**config.mk**
```make
export PLATFORM = asap7
export DESIGN_NAME = mem_port_arbiter_flat
export DESIGN_NICKNAME = d
export VERILOG_FILES = /design/src/rtl/mem_arb_pkg.sv /design/src/rtl/mem_port_arbiter_if.sv /design/src/rtl/mem_port_arbiter.sv /design/src/flat_wrapper.sv
export SDC_FILE = /design/constraint.sdc
export NUM_CORES = 1
export LEC_CHECK = 0
export ABC_AREA = 1
export ABC_CLOCK_PERIOD_IN_PS = 465
export BUFFER_PORTS_ARGS = -buffer_cell BUFx2_ASAP7_75t_R
export CAP_MARGIN = 15
export CORE_MARGIN = 1
export CORE_UTILIZATION = 48
export CORNER = TC
export DETAILED_ROUTE_END_ITERATION = 8
export GPL_TIMING_DRIVEN = 1
export PLACE_DENSITY = 0.79
export SLEW_MARGIN = 20
export SYNTH_ARGS = -nofsm -noshare
export SYNTH_HDL_FRONTEND = slang
export SYNTH_SLANG_ARGS = --single-unit
```
**constraint.sdc**
```tcl
# times in ps, capacitances in fF
create_clock -name clk -period 465 [get_ports clk]
set_clock_uncertainty 10 [all_clocks]
set_input_delay 46.5 -clock clk [delete_from_list [all_inputs] [get_ports clk]]
set_output_delay 46.5 -clock clk [all_outputs]
set_load 1 [all_outputs]
```
**src/rtl/mem_arb_pkg.sv**
```systemverilog
// Shared types and constants for the IF/MEM memory port arbiter.
//   arb_state_e  : arbiter FSM encoding
//   FULL_BYTE_EN : byte-enable pattern used for instruction fetches
//   cnt_width()  : width needed for a counter that must reach max_val
package mem_arb_pkg;

  typedef enum logic [2:0] {
    IDLE   = 3'd0,
    BUSY_I = 3'd1,
    BUSY_D = 3'd2,
    RESP_I = 3'd3,
    RESP_D = 3'd4
  } arb_state_e;

  localparam logic [3:0] FULL_BYTE_EN = 4'b1111;

  // Width of a counter that counts 0..max_val inclusive (at least 1 bit).
  function automatic int cnt_width(input int max_val);
    return (max_val < 1) ? 1 : $clog2(max_val + 1);
  endfunction

endpackage

```
**src/rtl/mem_port_arbiter_if.sv**
```systemverilog
// Bundle of all arbiter-facing signals: fetch port, data port, pipeline
// stall requests, the single-ported memory bus and the error flag.
//   slave  : the arbiter's view
//   master : the surrounding pipeline/memory view
//
// Handshake: a requester raises x_req_i with stable address/data and holds it
// until the one-cycle x_valid_o pulse; mem_req_o is held until mem_ack_i,
// whose cycle also carries mem_rdata_i.
interface mem_port_arbiter_if #(
  parameter int DATA_WIDTH = 32
);
  logic                  if_req_i;
  logic [DATA_WIDTH-1:0] if_addr_i;
  logic [DATA_WIDTH-1:0] if_rdata_o;
  logic                  if_valid_o;
  logic                  d_req_i;
  logic                  d_we_i;
  logic [DATA_WIDTH-1:0] d_addr_i;
  logic [DATA_WIDTH-1:0] d_wdata_i;
  logic [3:0]            d_byte_en_i;
  logic [DATA_WIDTH-1:0] d_rdata_o;
  logic                  d_valid_o;
  logic                  stall_f_o;
  logic                  stall_m_o;
  logic                  mem_req_o;
  logic                  mem_we_o;
  logic [DATA_WIDTH-1:0] mem_addr_o;
  logic [DATA_WIDTH-1:0] mem_wdata_o;
  logic [3:0]            mem_byte_en_o;
  logic                  mem_ack_i;
  logic [DATA_WIDTH-1:0] mem_rdata_i;
  logic                  err_o;

  modport slave (
    input  if_req_i, if_addr_i, d_req_i, d_we_i, d_addr_i, d_wdata_i,
           d_byte_en_i, mem_ack_i, mem_rdata_i,
    output if_rdata_o, if_valid_o, d_rdata_o, d_valid_o, stall_f_o,
           stall_m_o, mem_req_o, mem_we_o, mem_addr_o, mem_wdata_o,
           mem_byte_en_o, err_o
  );

  modport master (
    output if_req_i, if_addr_i, d_req_i, d_we_i, d_addr_i, d_wdata_i,
           d_byte_en_i, mem_ack_i, mem_rdata_i,
    input  if_rdata_o, if_valid_o, d_rdata_o, d_valid_o, stall_f_o,
           stall_m_o, mem_req_o, mem_we_o, mem_addr_o, mem_wdata_o,
           mem_byte_en_o, err_o
  );

endinterface

```
**src/rtl/mem_port_arbiter.sv**
```systemverilog
// Arbitrates one single-ported, variable-latency memory between the fetch
// (IF) and load/store (MEM) stages. Data wins ties unless it has already won
// FAIR_LIMIT consecutive grants while a fetch waited. Each access runs
// IDLE -> BUSY_x -> RESP_x; BUSY is bounded by TIMEOUT cycles, after which
// the access completes with zero data and err_o latches until reset.
// Ports:
//   clk, rst  : clock, asynchronous active-high reset
//   bus       : mem_port_arbiter_if.slave (requesters, stalls, memory, err)
//   state_dbg : current FSM state for observation
module mem_port_arbiter
  import mem_arb_pkg::*;
#(
  parameter int DATA_WIDTH = 32,
  parameter int FAIR_LIMIT = 4,
  parameter int TIMEOUT    = 255
) (
  input  logic              clk,
  input  logic              rst,
  mem_port_arbiter_if.slave bus,
  output arb_state_e        state_dbg
);

  localparam int BUSY_W   = cnt_width(TIMEOUT);
  localparam int STREAK_W = cnt_width(FAIR_LIMIT);
  localparam logic [BUSY_W-1:0]   BUSY_MAX   = BUSY_W'(TIMEOUT);
  localparam logic [STREAK_W-1:0] STREAK_MAX = STREAK_W'(FAIR_LIMIT);

  arb_state_e            state, state_next;
  logic [BUSY_W-1:0]     busy_cnt;
  logic [STREAK_W-1:0]   streak_cnt;
  logic                  grant_i, grant_d;
  logic                  timeout;
  logic [DATA_WIDTH-1:0] load_data;

  assign timeout   = (busy_cnt == BUSY_MAX);
  // Stores complete with zero read data regardless of what the memory drives.
  assign load_data = bus.mem_we_o ? '0 : bus.mem_rdata_i;

  assign bus.if_valid_o = (state == RESP_I);
  assign bus.d_valid_o  = (state == RESP_D);
  assign bus.stall_f_o  = bus.if_req_i & ~bus.if_valid_o;
  assign bus.stall_m_o  = bus.d_req_i & ~bus.d_valid_o;
  assign state_dbg      = state;

  always_comb begin
    state_next = state;
    grant_i    = 1'b0;
    grant_d    = 1'b0;
    case (state)
      IDLE: begin
        // A saturated streak hands a tie to the waiting fetch.
        if (bus.d_req_i && !(bus.if_req_i && streak_cnt == STREAK_MAX)) begin
          grant_d    = 1'b1;
          state_next = BUSY_D;
        end else if (bus.if_req_i) begin
          grant_i    = 1'b1;
          state_next = BUSY_I;
        end
      end
      BUSY_I:  if (bus.mem_ack_i || timeout) state_next = RESP_I;
      BUSY_D:  if (bus.mem_ack_i || timeout) state_next = RESP_D;
      RESP_I:  state_next = IDLE;
      RESP_D:  state_next = IDLE;
      default: state_next = IDLE;
    endcase
  end

  always_ff @(posedge clk or posedge rst) begin
    if (rst) begin
      state             <= IDLE;
      busy_cnt          <= '0;
      streak_cnt        <= '0;
      bus.mem_req_o     <= 1'b0;
      bus.mem_we_o      <= 1'b0;
      bus.mem_addr_o    <= '0;
      bus.mem_wdata_o   <= '0;
      bus.mem_byte_en_o <= '0;
      bus.if_rdata_o    <= '0;
      bus.d_rdata_o     <= '0;
      bus.err_o         <= 1'b0;
    end else begin
      state <= state_next;
      case (state)
        IDLE: begin
          if (!bus.if_req_i || grant_i) begin
            streak_cnt <= '0;
          end else if (grant_d && streak_cnt != STREAK_MAX) begin
            streak_cnt <= streak_cnt + STREAK_W'(1);
          end
          if (grant_d) begin
            busy_cnt          <= '0;
            bus.mem_req_o     <= 1'b1;
            bus.mem_we_o      <= bus.d_we_i;
            bus.mem_addr_o    <= bus.d_addr_i;
            bus.mem_wdata_o   <= bus.d_wdata_i;
            bus.mem_byte_en_o <= bus.d_byte_en_i;
          end else if (grant_i) begin
            busy_cnt          <= '0;
            bus.mem_req_o     <= 1'b1;
            bus.mem_we_o      <= 1'b0;
            bus.mem_addr_o    <= bus.if_addr_i;
            bus.mem_wdata_o   <= '0;
            bus.mem_byte_en_o <= FULL_BYTE_EN;
          end
        end
        BUSY_I, BUSY_D: begin
          busy_cnt <= busy_cnt + BUSY_W'(1);
          // An ack in the timeout cycle still delivers real data.
          if (bus.mem_ack_i) begin
            bus.mem_req_o <= 1'b0;
            if (state == BUSY_I) bus.if_rdata_o <= load_data;
            else                 bus.d_rdata_o  <= load_data;
          end else if (timeout) begin
            bus.mem_req_o <= 1'b0;
            bus.err_o     <= 1'b1;
            if (state == BUSY_I) bus.if_rdata_o <= '0;
            else                 bus.d_rdata_o  <= '0;
          end
        end
        default: ;
      endcase
    end
  end

endmodule
```
**src/flat_wrapper.sv**
```systemverilog
// flat-port wrapper written by rule: the top's interface ports become plain ports
module mem_port_arbiter_flat import mem_arb_pkg::*;
#(
  parameter int DATA_WIDTH = 32,
  parameter int FAIR_LIMIT = 4,
  parameter int TIMEOUT    = 255
)
  (clk, rst, state_dbg, bus_if_req_i, bus_if_addr_i, bus_d_req_i, bus_d_we_i, bus_d_addr_i, bus_d_wdata_i, bus_d_byte_en_i, bus_mem_ack_i, bus_mem_rdata_i, bus_if_rdata_o, bus_if_valid_o, bus_d_rdata_o, bus_d_valid_o, bus_stall_f_o, bus_stall_m_o, bus_mem_req_o, bus_mem_we_o, bus_mem_addr_o, bus_mem_wdata_o, bus_mem_byte_en_o, bus_err_o);
  mem_port_arbiter_if #(.DATA_WIDTH(DATA_WIDTH)) bus_i ();
  input  logic clk;
  input  logic rst;
  output arb_state_e state_dbg;
  input wire logic [$bits(bus_i.if_req_i)-1:0] bus_if_req_i;
  input wire logic [$bits(bus_i.if_addr_i)-1:0] bus_if_addr_i;
  input wire logic [$bits(bus_i.d_req_i)-1:0] bus_d_req_i;
  input wire logic [$bits(bus_i.d_we_i)-1:0] bus_d_we_i;
  input wire logic [$bits(bus_i.d_addr_i)-1:0] bus_d_addr_i;
  input wire logic [$bits(bus_i.d_wdata_i)-1:0] bus_d_wdata_i;
  input wire logic [$bits(bus_i.d_byte_en_i)-1:0] bus_d_byte_en_i;
  input wire logic [$bits(bus_i.mem_ack_i)-1:0] bus_mem_ack_i;
  input wire logic [$bits(bus_i.mem_rdata_i)-1:0] bus_mem_rdata_i;
  output wire logic [$bits(bus_i.if_rdata_o)-1:0] bus_if_rdata_o;
  output wire logic [$bits(bus_i.if_valid_o)-1:0] bus_if_valid_o;
  output wire logic [$bits(bus_i.d_rdata_o)-1:0] bus_d_rdata_o;
  output wire logic [$bits(bus_i.d_valid_o)-1:0] bus_d_valid_o;
  output wire logic [$bits(bus_i.stall_f_o)-1:0] bus_stall_f_o;
  output wire logic [$bits(bus_i.stall_m_o)-1:0] bus_stall_m_o;
  output wire logic [$bits(bus_i.mem_req_o)-1:0] bus_mem_req_o;
  output wire logic [$bits(bus_i.mem_we_o)-1:0] bus_mem_we_o;
  output wire logic [$bits(bus_i.mem_addr_o)-1:0] bus_mem_addr_o;
  output wire logic [$bits(bus_i.mem_wdata_o)-1:0] bus_mem_wdata_o;
  output wire logic [$bits(bus_i.mem_byte_en_o)-1:0] bus_mem_byte_en_o;
  output wire logic [$bits(bus_i.err_o)-1:0] bus_err_o;
  assign bus_i.if_req_i = bus_if_req_i;
  assign bus_i.if_addr_i = bus_if_addr_i;
  assign bus_i.d_req_i = bus_d_req_i;
  assign bus_i.d_we_i = bus_d_we_i;
  assign bus_i.d_addr_i = bus_d_addr_i;
  assign bus_i.d_wdata_i = bus_d_wdata_i;
  assign bus_i.d_byte_en_i = bus_d_byte_en_i;
  assign bus_i.mem_ack_i = bus_mem_ack_i;
  assign bus_i.mem_rdata_i = bus_mem_rdata_i;
  assign bus_if_rdata_o = bus_i.if_rdata_o;
  assign bus_if_valid_o = bus_i.if_valid_o;
  assign bus_d_rdata_o = bus_i.d_rdata_o;
  assign bus_d_valid_o = bus_i.d_valid_o;
  assign bus_stall_f_o = bus_i.stall_f_o;
  assign bus_stall_m_o = bus_i.stall_m_o;
  assign bus_mem_req_o = bus_i.mem_req_o;
  assign bus_mem_we_o = bus_i.mem_we_o;
  assign bus_mem_addr_o = bus_i.mem_addr_o;
  assign bus_mem_wdata_o = bus_i.mem_wdata_o;
  assign bus_mem_byte_en_o = bus_i.mem_byte_en_o;
  assign bus_err_o = bus_i.err_o;
  mem_port_arbiter #(.DATA_WIDTH(DATA_WIDTH), .FAIR_LIMIT(FAIR_LIMIT), .TIMEOUT(TIMEOUT)) u_core (.clk(clk), .rst(rst), .bus(bus_i), .state_dbg(state_dbg));
endmodule
```
==> results.txt, run 1 <==
For the setup TNS after final layout, the log shows 0 ps. TritonCTS built the clock tree. The antenna cell count is 0. The final critical-path share of the clock period was 0.802.

The count of buffers from port buffering was 279. Once detail routing completed, the nets flagged for antenna violations numbered 0. In this run the static leakage power is 0.108 uW.

In this run the horizontal extent of the chip is 17.3 um. The main combinational cell family by area after synthesis is compound AO/OA/AOI/OAI gates. The starting DRC count in detailed routing was 216. The worst setup path is of the flip-flop to flip-flop kind.

The highest clock rate is 2680 MHz, and the relative slew slack is 0.108. Data on the critical path is required at its endpoint by 519 ps. The average instance area after synthesis is 0.145 sq um, and the routed wire length on M3 is 1.41 mm. Buffers inserted during clock tree synthesis total 17. The number of flip-flops and latches in the synthesized netlist was 149; the M2 layer wirelength in the final routing was 933 um. Total power for the finished layout comes to 2040 uW. The tools report the sequential share of the synthesized area as 0.505. The buffer cell driving the clock tree root is BUFx4_ASAP7_75t_R. Setup repair after global routing left no endpoint under its margin. Dividing the detail-routed wire length by the instance count gives 1.87 um. The worst min-delay path category was primary input to async pin.

The checks that failed: hold timing. Subtracting the final worst setup slack from the clock period gives 373 ps. The via count normalized by instance count works out to 6.34. The number of global-route vias before repair was 9384.

During I/O placement, the number of pins put on the boundary was 280. For the pin with the worst max-slew slack, the measured transition is 285 ps. The logs give 427 ps for the data arrival time of the critical path and 112 sq um for the cell area after synthesis. The effective utilization at floorplan was 0.485; the worst-case register-to-register setup slack was 92 ps. Entering global routing, the biggest net connects 79 pins. The global-route total usage across every layer was 0.118; the number of synthesis warnings was 1. The relative area change from synthesis to final layout was 44.3%.

Across all layers, the routed design uses 9770 vias. The leading cell type in the layout, fill and taps excluded was BUFx2_ASAP7_75t_R. The run finished, with violations left. In the post-synthesis netlist, the biggest area contributors are DFFASRHQNx1_ASAP7_75t_R, OAI21x1_ASAP7_75t_R, INVx1_ASAP7_75t_R.

Summed over all nets, the half-perimeter wirelength after detailed placement is 1.86 mm. For the number of pins with negative max-slew slack in the final report, the log shows 0. At the later pin of the worst-skew pair, clock insertion delay measures 83 ps.

The worst setup path is launched from a flip-flop. The die covers 298 sq um. The count of standard-cell rows is 56, and the die height is 17.3 um. Summed over all instances, the cell type with the most area after synthesis is DFFASRHQNx1_ASAP7_75t_R. The number of setup buffers added after CTS is 0. Number of fillers in the final layout: 1088. The detailed router used layers up to and including M5. The storage element area was 56.5 sq um; the remaining global-route overflow was 0. The post-synthesis compound-gate area fraction was 0.252; the share of the synthesized area in the top cell type was 0.505. For this design the ratio of total power to cell area is 12700 nW/um^2. The number of clock sinks was 149. In the final design database the tool counted 1554 nets. In the routed design, unresolved DRC markers number 0.

For the smallest hold slack, the log shows -13.4 ps. For this block, the routed nets add up to 2.88 mm of wire. Counting every instance in the synthesized netlist gives 773.

The global placer's final weighted congestion came out at 0.576. After detailed routing, the M4 layer carries 406 um of wire. The tools report the number of gates resized after cts as 0.

The largest fanout on the critical path was 68. Post-synthesis share of cell area spent on xor and xnor gates: 0.00718. The library cells used most frequently in the layout, excluding fill and tap cells, are BUFx2_ASAP7_75t_R, INVx1_ASAP7_75t_R, DFFASRHQNx1_ASAP7_75t_R, TIEHIx1_ASAP7_75t_R, OAI21x1_ASAP7_75t_R. For the final count of negative-setup-slack endpoints, the log shows 0. The clock edge transition at the registers on the reported setup and hold paths is 15 ps.

The logs give 4 for the number of H-tree levels and 4 for the first-pass iteration count of the detailed router. The core region is 230 sq um. The longest clock path from root to sink contains 2 buffers. Across the VDD grid, the largest voltage drop is 0.00568 V. The first global-routing pass estimated 4.63 mm of wire. The worst setup path is captured at a flip-flop.

The adder and majority cell fraction of the synthesized area is 0, and the hold violation total from the final report is 3. The simple-gate share of the synthesized area was 0.119. The tools report the max-cap violation count as 0.

The count of distinct cell types in the synthesized netlist is 27, and the share of layout cells above drive strength 1 is 0.412. The multi-input combinational cells in the finished layout cover a total of 42.2 sq um. The number of hold buffers added after CTS was 237.
==> metrics by stage <==
stage | instance area (sq um) | hold WS (ps) | setup WS, ps | utilization | std cells
2_1_floorplan | 118 | 43.0 | 4.62 | - | 921
3_3_place_gp | 139 | 46.2 | 135 | 0.603 | 1270
3_5_place_dp | 139 | 46.6 | 128 | 0.603 | 1270
4_1_cts | 161 | 1.21 | 101 | 0.700 | 1538
5_1_grt | 161 | 0.226 | 83.1 | 0.700 | 1540
6_report | 161 | -13.4 | 92.0 | 0.700 | 1540
==> critical path: stages (launching register included) <==
cell and delay, ps:
DFFASRHQNx1_ASAP7_75t_R 93, NAND2x1_ASAP7_75t_R 25, NOR2x1_ASAP7_75t_R 28, AND2x2_ASAP7_75t_R 32, BUFx6f_ASAP7_75t_R 62, OAI21x1_ASAP7_75t_R 34, OAI22x1_ASAP7_75t_R 19, BUFx2_ASAP7_75t_R 27
==> area by class of cell <==
type                            instances  share of cell area
Clock buffer                           21              0.0254
Clock inverter                         10             0.00543
Inverter                              192              0.0531
Multi-Input combinational cell        376               0.262
Sequential cell                       149               0.350
Tap cell                              112              0.0203
Tie cell                              149              0.0404
Timing Repair Buffer                  531               0.243
==> flip-flops by register name (all words and copies together), names as in the netlist <==
name	count
u_core.bus.mem_we_o	1
u_core.busy_cnt	8
u_core.streak_cnt	3
u_core.bus.mem_addr_o	32
u_core.bus.mem_byte_en_o	4
u_core.bus.if_rdata_o	32
u_core.state_dbg	3
u_core.bus.err_o	1
u_core.bus.mem_wdata_o	32
u_core.bus.d_rdata_o	32
u_core.bus.mem_req_o	1
==> Yosys cell counts <==
library cell / instances
OA21x2_ASAP7_75t_R: 2
AND2x2_ASAP7_75t_R: 4
OAI21x1_ASAP7_75t_R: 138
AO21x1_ASAP7_75t_R: 7
XNOR2x2_ASAP7_75t_R: 1
BUFx6f_ASAP7_75t_R: 4
NOR2x1_ASAP7_75t_R: 52
NAND2x2_ASAP7_75t_R: 1
NOR2x2_ASAP7_75t_R: 1
BUFx2_ASAP7_75t_R: 40
NOR3x1_ASAP7_75t_R: 2
OAI22x1_ASAP7_75t_R: 36
AND3x1_ASAP7_75t_R: 3
XOR2x2_ASAP7_75t_R: 4
DFFASRHQNx1_ASAP7_75t_R: 149
INVx1_ASAP7_75t_R: 186
OA22x2_ASAP7_75t_R: 4
OR4x1_ASAP7_75t_R: 32
AOI21x1_ASAP7_75t_R: 9
INVx2_ASAP7_75t_R: 6
BUFx3_ASAP7_75t_R: 9
BUFx4f_ASAP7_75t_R: 2
AO22x1_ASAP7_75t_R: 33
OR3x1_ASAP7_75t_R: 32
NAND2x1_ASAP7_75t_R: 13
NAND3x1_ASAP7_75t_R: 2
TIEHIx1_ASAP7_75t_R: 1
==> final timing paths <==
kind | from | depth (start not counted) | end
max | u_core.state_dbg[0] | 7 | u_core.bus.mem_addr_o[12]
max in group asynchronous | rst | 4 | u_core.bus.mem_wdata_o[19]
min reg2reg | u_core.bus.d_rdata_o[15] | 1 | u_core.bus.d_rdata_o[15]
min in group clk | bus_d_wdata_i[11] | 4 | u_core.bus.mem_wdata_o[11]
max reg2reg | u_core.state_dbg[0] | 7 | u_core.bus.mem_addr_o[12]
min | rst | 3 | u_core.bus.mem_wdata_o[29]
==> cells by family (layout without fill, tap and decap cells) <==
logic type | after synthesis | in the layout
DFF | 149 | 149
buffers and inverters | 247 | 754
and+or+nand+nor | 142 | 142
AOI/OAI and AO/OA | 229 | 229
other | 1 | 149
xor gates and xnor gates | 5 | 5
==> metal layers <==
metal | GRT usage | vias up
M1 | - | 3623
M2 | 0.256 | 5187
M3 | 0.237 | 804
M5 | 0.0372 | 0
M4 | 0.0533 | 156
M7 | 0 | -
M6 | 0 | 0
==> power breakdown <==
| part | switching [uW] | total, uW | leakage [uW] | internal [uW] |
|---|---|---|---|---|
| Combinational | 554 | 996 | 0.0769 | 441 |
| Sequential | 105 | 700 | 0.0243 | 595 |
| Clock | 155 | 346 | 0.00708 | 191 |
| Total | 815 | 2040 | 0.108 | 1230 |
Power figures use the tool's default switching activity.
==> run 2: changes to the inputs <==
- ABC_CLOCK_PERIOD_IN_PS: 465 -> 310
- clock period: 465 -> 310 ps (I/O delays scaled with it)
==> results.txt, run 2 (synthesis results as in run 1) <==
The maximum vdd drop is 0.00735 V (was 0.00568 V). The area enclosed by the die boundary came out at 298 sq um (unchanged). Violated checks: setup timing (was hold timing).

The die height is 17.3 um (unchanged), and the starting DRC count in detailed routing is 244 (was 216). The family of cells with the greatest summed delay on the critical path is buffers and inverters (was flip-flops). The count of buffers from port buffering works out to 279 (unchanged). The run gives 0 (unchanged) as the residual antenna-violating net count after detailed routing. The count of standard-cell rows is 56 (unchanged). The final critical-path share of the clock period was 1.01 (was 0.802). The logs give 4 (unchanged) for the number of H-tree levels and 4 (was 0) for the final count of negative-setup-slack endpoints.

The tools report the first-pass GRT wire length as 4.73 mm (was 4.63 mm). Slowest library cell on the worst path: DFFASRHQNx1_ASAP7_75t_R (unchanged). The maximum single-stage delay on the critical path is 66 ps (was 93 ps).

The number of fillers in the final layout came out at 927 (was 1088). The worst hold path passes through 4 cells. The worst slack after detailed placement is 17.2 ps (was 128 ps). The buffer cell driving the clock tree root was BUFx4_ASAP7_75t_R (unchanged). Nature of the critical path endpoint: a flip-flop (unchanged).

The leakage power figure is 0.122 uW (was 0.108 uW), and the routed length per instance is 2.02 um (was 1.87 um). The critical path buffer and inverter count works out to 3 (was 2). The most heavily used metal layer in global routing is M2 (unchanged). The maximum clock insertion buffer count came out at 2 (unchanged).

The M3 layer usage reported by global route was 0.246 (was 0.237). TritonCTS built the clock tree. Share of the core filled with cells in the final layout: 0.756 (was 0.700). The run gives 10800 (was 9770) as the total vias in the final route. The flow ran to the end, but the final reports show violations. The logs give 1283 (was 1270) for the number of instances in the placed design and 42.4 sq um (was 42.2 sq um) for the area of combinational cells with multiple inputs.

Via count normalized by instance count: 6.41 (was 6.34). For the M4 track demand over resource, the log shows 0.0617 (was 0.0533). Global routing M2 resource utilization: 0.253 (was 0.256). The tools report the terminating pin of the worst hold path as u_core.streak_cnt[0]. The tools report the antenna cell count as 0 (unchanged).

Worst min-delay path category: primary input to flip-flop (was primary input to async pin). Beginning of the worst hold path: bus_if_req_i. The data arrival time of the critical path was 380 ps (was 427 ps). The logs give 0 (unchanged) for the remaining global-route overflow and -2.97 ps (was 92.0 ps) for the final worst setup slack.

The run gives 3.43 mm (was 2.88 mm) as the total wire length. The largest fanout on the critical path is 34 (was 68). The effective utilization at floorplan came out at 0.485 (unchanged).

The total power divided by cell area was 18300 nW/um^2 (was 12700 nW/um^2). First-pass iteration count of the detailed router: 4 (unchanged). The tools report the max-cap violation count as 0 (unchanged). The tools report the largest net degree at the start of global routing as 44 (was 79). The run gives 83 ps (about the same) as the insertion delay of the later-clocked pin in the worst-skew pair.

The top-level port count came out at 280 (unchanged). The startpoint of the most critical register-to-register path was u_core.state_dbg[1] (was u_core.state_dbg[0]). The kind of start point of the critical path was a flip-flop (unchanged). The run gives 0.397 (was 0.108) as the relative slew slack. For the number of global-route vias before repair, the log shows 9700 (was 9384). The tools report the total clock buffers created by CTS as 17 (unchanged). The relative area change from synthesis to final layout is 55.8% (was 44.3%), and the clock edge transition at the registers on the reported setup and hold paths is 16 ps (was 15 ps). Worst-case register-to-register setup slack: -3 ps (was 92 ps). Hold violation total from the final report: 0 (was 3).

The storage element area came out at 56.5 sq um (unchanged). Commonest cells after routing, fill and taps aside: BUFx2_ASAP7_75t_R, INVx1_ASAP7_75t_R, DFFASRHQNx1_ASAP7_75t_R, TIEHIx1_ASAP7_75t_R, OAI21x1_ASAP7_75t_R (unchanged). The tools report the endpoint of the most critical register-to-register path as u_core.bus.mem_byte_en_o[0] (was u_core.bus.mem_addr_o[12]). The total cell area at the placement stage is 140 sq um (was 139 sq um), and the worst-margin pin slew is 193 ps (was 285 ps). The number of clock sinks is 149 (unchanged), and the DRC violation count after routing is 0 (unchanged).

The final critical delay including setup and external delays was 313 ps (was 373 ps). The critical path launch point is u_core.state_dbg[1] (was u_core.state_dbg[0]). Critical path class: flip-flop to flip-flop (unchanged). The die extent in x was 17.3 um (unchanged); the depth of the worst register-to-register path was 7 (unchanged). The final standard cell count with taps included and fillers excluded is 1693 (was 1540).

The leading cell type in the layout, fill and taps excluded was BUFx2_ASAP7_75t_R (unchanged). The share of layout cells above drive strength 1 came out at 0.471 (was 0.412). The tools report the post-detailed-placement half-perimeter wirelength as 1.90 mm (was 1.86 mm). The placeable core region came out at 230 sq um (unchanged).

The number of pins with negative max-slew slack in the final report is 0 (unchanged). For the setup TNS after final layout, the log shows -4.31 ps (was 0 ps). Total number of nets in the final design: 1706 (was 1554). The global placer's final weighted congestion is 0.567 (was 0.576). The highest clock rate is 3200 MHz (was 2680 MHz), and the area of all placed cells without fillers is 174 sq um (was 161 sq um).

Critical path, cell by cell: BUFx3 > NAND2x1 > NOR2x2 > AND2x2 > BUFx6f > OA22x2 > BUFx2 (was NAND2x1 > NOR2x1 > AND2x2 > BUFx6f > OAI21x1 > OAI22x1 > BUFx2). The tools report the global-route total usage across every layer as 0.120 (was 0.118). The data required time of the critical path is 377 ps (was 519 ps).
-- run 2: cell count changes in the layout (fill, tap and decap cells not counted), moves of 2 or more --
cell / before / now
NOR2x2_ASAP7_75t_R: 1 / 3
BUFx3_ASAP7_75t_R: 9 / 17
BUFx10_ASAP7_75t_R: 18 / 20
INVx5_ASAP7_75t_R: 0 / 2
BUFx6f_ASAP7_75t_R: 3 / 11
CKINVDCx5p33_ASAP7_75t_R: 0 / 2
BUFx2_ASAP7_75t_R: 518 / 654
INVx4_ASAP7_75t_R: 5 / 2
NOR2x1_ASAP7_75t_R: 52 / 50
-- run 2: power by group --
group          total, uW  switching (uW)  internal [uW]
Clock                543             247            296
Sequential          1050             154            891
Combinational       1600             891            712
-- run 2: worst register-to-register path, delay by kind of cell (launching register included) --
kind,cells,stage delay [ps]
AO/OA/AOI/OAI,1,65
flip-flops,1,66
AND/OR/NAND/NOR,3,80
buffers and inverters,3,86
-- run 2: stage by stage --
stage	power [uW]	hold slack, ps
final	3190	4.77
after global routing	3290	0.717
after CTS	3090	-43.3
after detailed placement	2440	44.4
after global placement	2420	44.2
after floorplan	2030	27.5
-- run 2: final cells by class --
| type | count | area share |
|---|---|---|
| Sequential cell | 149 | 0.324 |
| Timing Repair Buffer | 683 | 0.293 |
| Multi-Input combinational cell | 376 | 0.243 |
| Inverter | 192 | 0.0492 |
| Tie cell | 149 | 0.0374 |
| Clock buffer | 22 | 0.0241 |
| Tap cell | 112 | 0.0188 |
| Clock inverter | 10 | 0.00954 |
-- run 2: metal layers --
metal,share of wire,wire [um]
M2,0.29,1010
M3,0.51,1750
M4,0.15,515
M5,0.045,153
M6,0,0
M7,0,0
-- run 2: worst max path at each step --
stage,to,slack (ps),cells past startpoint
5_1_grt,u_core.bus.mem_addr_o[5],-2,7
3_3_place_gp,u_core.bus.mem_addr_o[1],19,7
2_1_floorplan,u_core.bus.d_rdata_o[0],16,7
6_report,u_core.bus.mem_byte_en_o[0],-3,7
3_5_place_dp,u_core.bus.mem_addr_o[29],17,6
4_1_cts,bus_stall_f_o,3,4
-- run 2: timing repair --
| action | CTS | global route |
|---|---|---|
| endpoints found under the setup margin | 1 | 40 |
| setup buffers | 2 | 2 |
| resized for setup | 0 | 6 |
| hold endpoints to repair | 180 | 52 |
| pin swaps | 0 | 1 |
| hold buffers | 264 | 110 |
==> run 3: changes to the inputs <==
- PLACE_DENSITY: 0.79 -> 0.9
==> results.txt, run 3 (synthesis results as in run 1) <==
The depth of the worst register-to-register path is 7 (unchanged). The maximum clock insertion buffer count is 2 (unchanged), and the top-level port count is 280 (unchanged). The overall power was 3150 uW (was 3190 uW).

The worst-margin pin slew was 139 ps (was 193 ps); the count of standard-cell rows was 56 (unchanged). The relative area change from synthesis to final layout is 56.1% (was 55.8%), and the total power divided by cell area is 18100 nW/um^2 (was 18300 nW/um^2). The tools report the capturing element of the worst setup path as u_core.bus.mem_addr_o[22] (was u_core.bus.mem_byte_en_o[0]). The number of H-tree levels is 4 (unchanged). The nature of the critical path endpoint is a flip-flop (unchanged). The critical path class is flip-flop to flip-flop (unchanged). The critical path launch point is u_core.state_dbg[1] (unchanged). For the first-pass iteration count of the detailed router, the log shows 4 (unchanged). The clock edge transition at the registers on the reported setup and hold paths works out to 18 ps (was 16 ps).

The total number of nets in the final design came out at 1720 (was 1706). The run finished, with violations left. The logs give 257 (was 244) for the starting DRC count in detailed routing and 45 (was 44) for the largest net degree at the start of global routing. The final critical delay including setup and external delays works out to 312 ps (was 313 ps). The maximum vdd drop was 0.00712 V (was 0.00735 V). Commonest cells after routing, fill and taps aside: BUFx2_ASAP7_75t_R, INVx1_ASAP7_75t_R, DFFASRHQNx1_ASAP7_75t_R, TIEHIx1_ASAP7_75t_R, OAI21x1_ASAP7_75t_R (unchanged). The number of fillers in the final layout is 774 (was 927), and the first-pass GRT wire length is 5.23 mm (was 4.73 mm). The largest fanout on the critical path was 15 (was 34). The tools report the number of clock sinks as 149 (unchanged). TritonCTS built the clock tree. The relative slew slack is 0.567 (was 0.397). Leakage power figure: 0.122 uW (about the same). The count of buffers from port buffering came out at 279 (unchanged). The kind of start point of the critical path was a flip-flop (unchanged). Worst min-delay path category: primary input to flip-flop (unchanged). The fraction of power spent switching nets came out at 0.415 (was 0.405).

The buffer cell driving the clock tree root is BUFx4_ASAP7_75t_R (unchanged). The logs give -2.36 ps (was -2.97 ps) for the final worst setup slack and 359 ps (was 380 ps) for the data arrival time of the critical path. For the total vias in the final route, the log shows 11300 (was 10800). The logs give 357 ps (was 377 ps) for the data required time of the critical path and 0 (unchanged) for the residual antenna-violating net count after detailed routing. The share of total power in the clock network is 0.169 (was 0.170), and the share of the core filled with cells in the final layout is 0.758 (was 0.756). Violated checks: setup timing (unchanged). The global placer's final weighted congestion was 0.596 (was 0.567). Final count of negative-setup-slack endpoints: 1 (was 4). Endpoint of the most critical register-to-register path: u_core.bus.mem_addr_o[22] (was u_core.bus.mem_byte_en_o[0]). The tools report the worst slack after detailed placement as 15.2 ps (was 17.2 ps). The run gives 0.497 (was 0.502) as the part of the total power dissipated in combinational logic. Number of pins with negative max-slew slack in the final report: 0 (unchanged). The run gives 17 (unchanged) as the total clock buffers created by CTS.

Share of layout cells above drive strength 1: 0.473 (was 0.471). The run gives 230 sq um (unchanged) as the placeable core region. The effective utilization at floorplan is 0.485 (unchanged). Final critical-path share of the clock period: 1.01 (about the same). The internal power contribution came out at 1840 uW (was 1900 uW).

The run gives 0 (unchanged) as the DRC violation count after routing. The run gives 0 (unchanged) as the max-cap violation count. The routed length per instance came out at 2.21 um (was 2.02 um). The die extent in x is 17.3 um (unchanged). The post-detailed-placement half-perimeter wirelength is 2.01 mm (was 1.90 mm). For the total wire length, the log shows 3.77 mm (was 3.43 mm). The number of global-route vias before repair is 10100 (was 9700). The run gives 5.85 ps (was 4.77 ps) as the smallest hold slack. The run gives 0.334 (was 0.327) as the register share of total power.

For the M2 layer wirelength in the final routing, the log shows 1.08 mm (was 1.01 mm). The run gives 0.135 (was 0.120) as the global-route total usage across every layer. The antenna cell count was 0 (unchanged). The die height works out to 17.3 um (unchanged).

Startpoint of the most critical register-to-register path: u_core.state_dbg[1] (unchanged). For the hold violation total from the final report, the log shows 0 (unchanged). The via count normalized by instance count is 6.64 (was 6.41). The worst-case register-to-register setup slack was -2 ps (was -3 ps). The leading cell type in the layout, fill and taps excluded is BUFx2_ASAP7_75t_R (unchanged). The switching power of the nets was 1310 uW (was 1290 uW). Total M4 wirelength after detailed routing: 627 um (was 515 um).

The logs give 1.91 mm (was 1.75 mm) for the routed wire length on M3 and 298 sq um (unchanged) for the area enclosed by the die boundary. Insertion delay of the later-clocked pin in the worst-skew pair: 84 ps (was 83 ps). The remaining global-route overflow was 0 (unchanged); the highest clock rate was 3200 MHz (about the same).
[run 3: changes by cell type in the layout (fill, tap and decap cells not counted)]
cell / previous run / this run
NOR2x1_ASAP7_75t_R: 50 / 52
BUFx2_ASAP7_75t_R: 654 / 662
INVx4_ASAP7_75t_R: 2 / 5
BUFx3_ASAP7_75t_R: 17 / 25
AO22x2_ASAP7_75t_R: 1 / 0
BUFx6f_ASAP7_75t_R: 11 / 10
INVx5_ASAP7_75t_R: 2 / 4
BUFx10_ASAP7_75t_R: 20 / 18
INVx3_ASAP7_75t_R: 3 / 0
NOR2x2_ASAP7_75t_R: 3 / 1
CKINVDCx5p33_ASAP7_75t_R: 2 / 0
AO22x1_ASAP7_75t_R: 32 / 33
INVx2_ASAP7_75t_R: 7 / 8
[run 3: how the worst min path moves through the flow]
stage / from / endpoint / slack [ps] / depth (start not counted)
after floorplan: bus_d_addr_i[31] / u_core.bus.mem_addr_o[31] / 28 / 2
after global placement: bus_d_wdata_i[17] / u_core.bus.mem_wdata_o[17] / 44 / 2
after detailed placement: bus_d_wdata_i[18] / u_core.bus.mem_wdata_o[18] / 44 / 2
after CTS: bus_d_addr_i[18] / u_core.bus.mem_addr_o[18] / -43 / 3
after global routing: bus_d_wdata_i[25] / u_core.bus.mem_wdata_o[25] / 2 / 5
final: bus_d_wdata_i[13] / u_core.bus.mem_wdata_o[13] / 6 / 5
[run 3: metrics by stage]
stage / std cells / TNS (ps) / cell area (sq um)
after floorplan: 921 / 0 / 118
after global placement: 1288 / 0 / 141
after detailed placement: 1288 / 0 / 141
after CTS: 1589 / 0 / 166
after global routing: 1707 / -5.22 / 174
final: 1707 / -2.36 / 174
[run 3: worst max-delay path, stage by stage (launching register included)]
cell and delay, ps:
DFFASRHQNx1_ASAP7_75t_R 74, NAND2x1_ASAP7_75t_R 24, NOR2x1_ASAP7_75t_R 29, INVx2_ASAP7_75t_R 14
NOR2x1_ASAP7_75t_R 31, BUFx3_ASAP7_75t_R 51, NOR2x1_ASAP7_75t_R 28, OAI22x1_ASAP7_75t_R 18
[run 3: metal layers]
metal	vias to the layer above	part of all wire	GRT usage
M1	3956	-	-
M2	5859	0.29	0.281
M3	1330	0.51	0.282
M4	187	0.17	0.0620
M5	2	0.042	0.0404
M6	0	0	0
M7	-	0	0
[run 3: area by class of cell]
class	count	area, sq um	area share
Inverter	192	8.56	0.0491
Timing Repair Buffer	697	52.0	0.298
Tap cell	112	3.27	0.0187
Clock inverter	11	1.34	0.00769
Clock buffer	21	3.99	0.0229
Sequential cell	149	56.5	0.324
Multi-Input combinational cell	376	42.2	0.242
Tie cell	149	6.52	0.0374
[run 3: power groups by stage]
stage / logic [uW] / clock network (uW) / registers [uW]
floorplan: 1000 / 0 / 1020
global placement: 1370 / 0 / 1040
detailed placement: 1400 / 0 / 1050
CTS: 1480 / 534 / 1040
global route: 1630 / 550 / 1060
finish: 1570 / 533 / 1050
[run 3: what timing repair did]
item,in CTS,in global routing
setup endpoints to repair,1,7
endpoints found under the hold margin,189,67
hold buffers,266,116
gates resized for setup,0,0
setup buffers,3,2
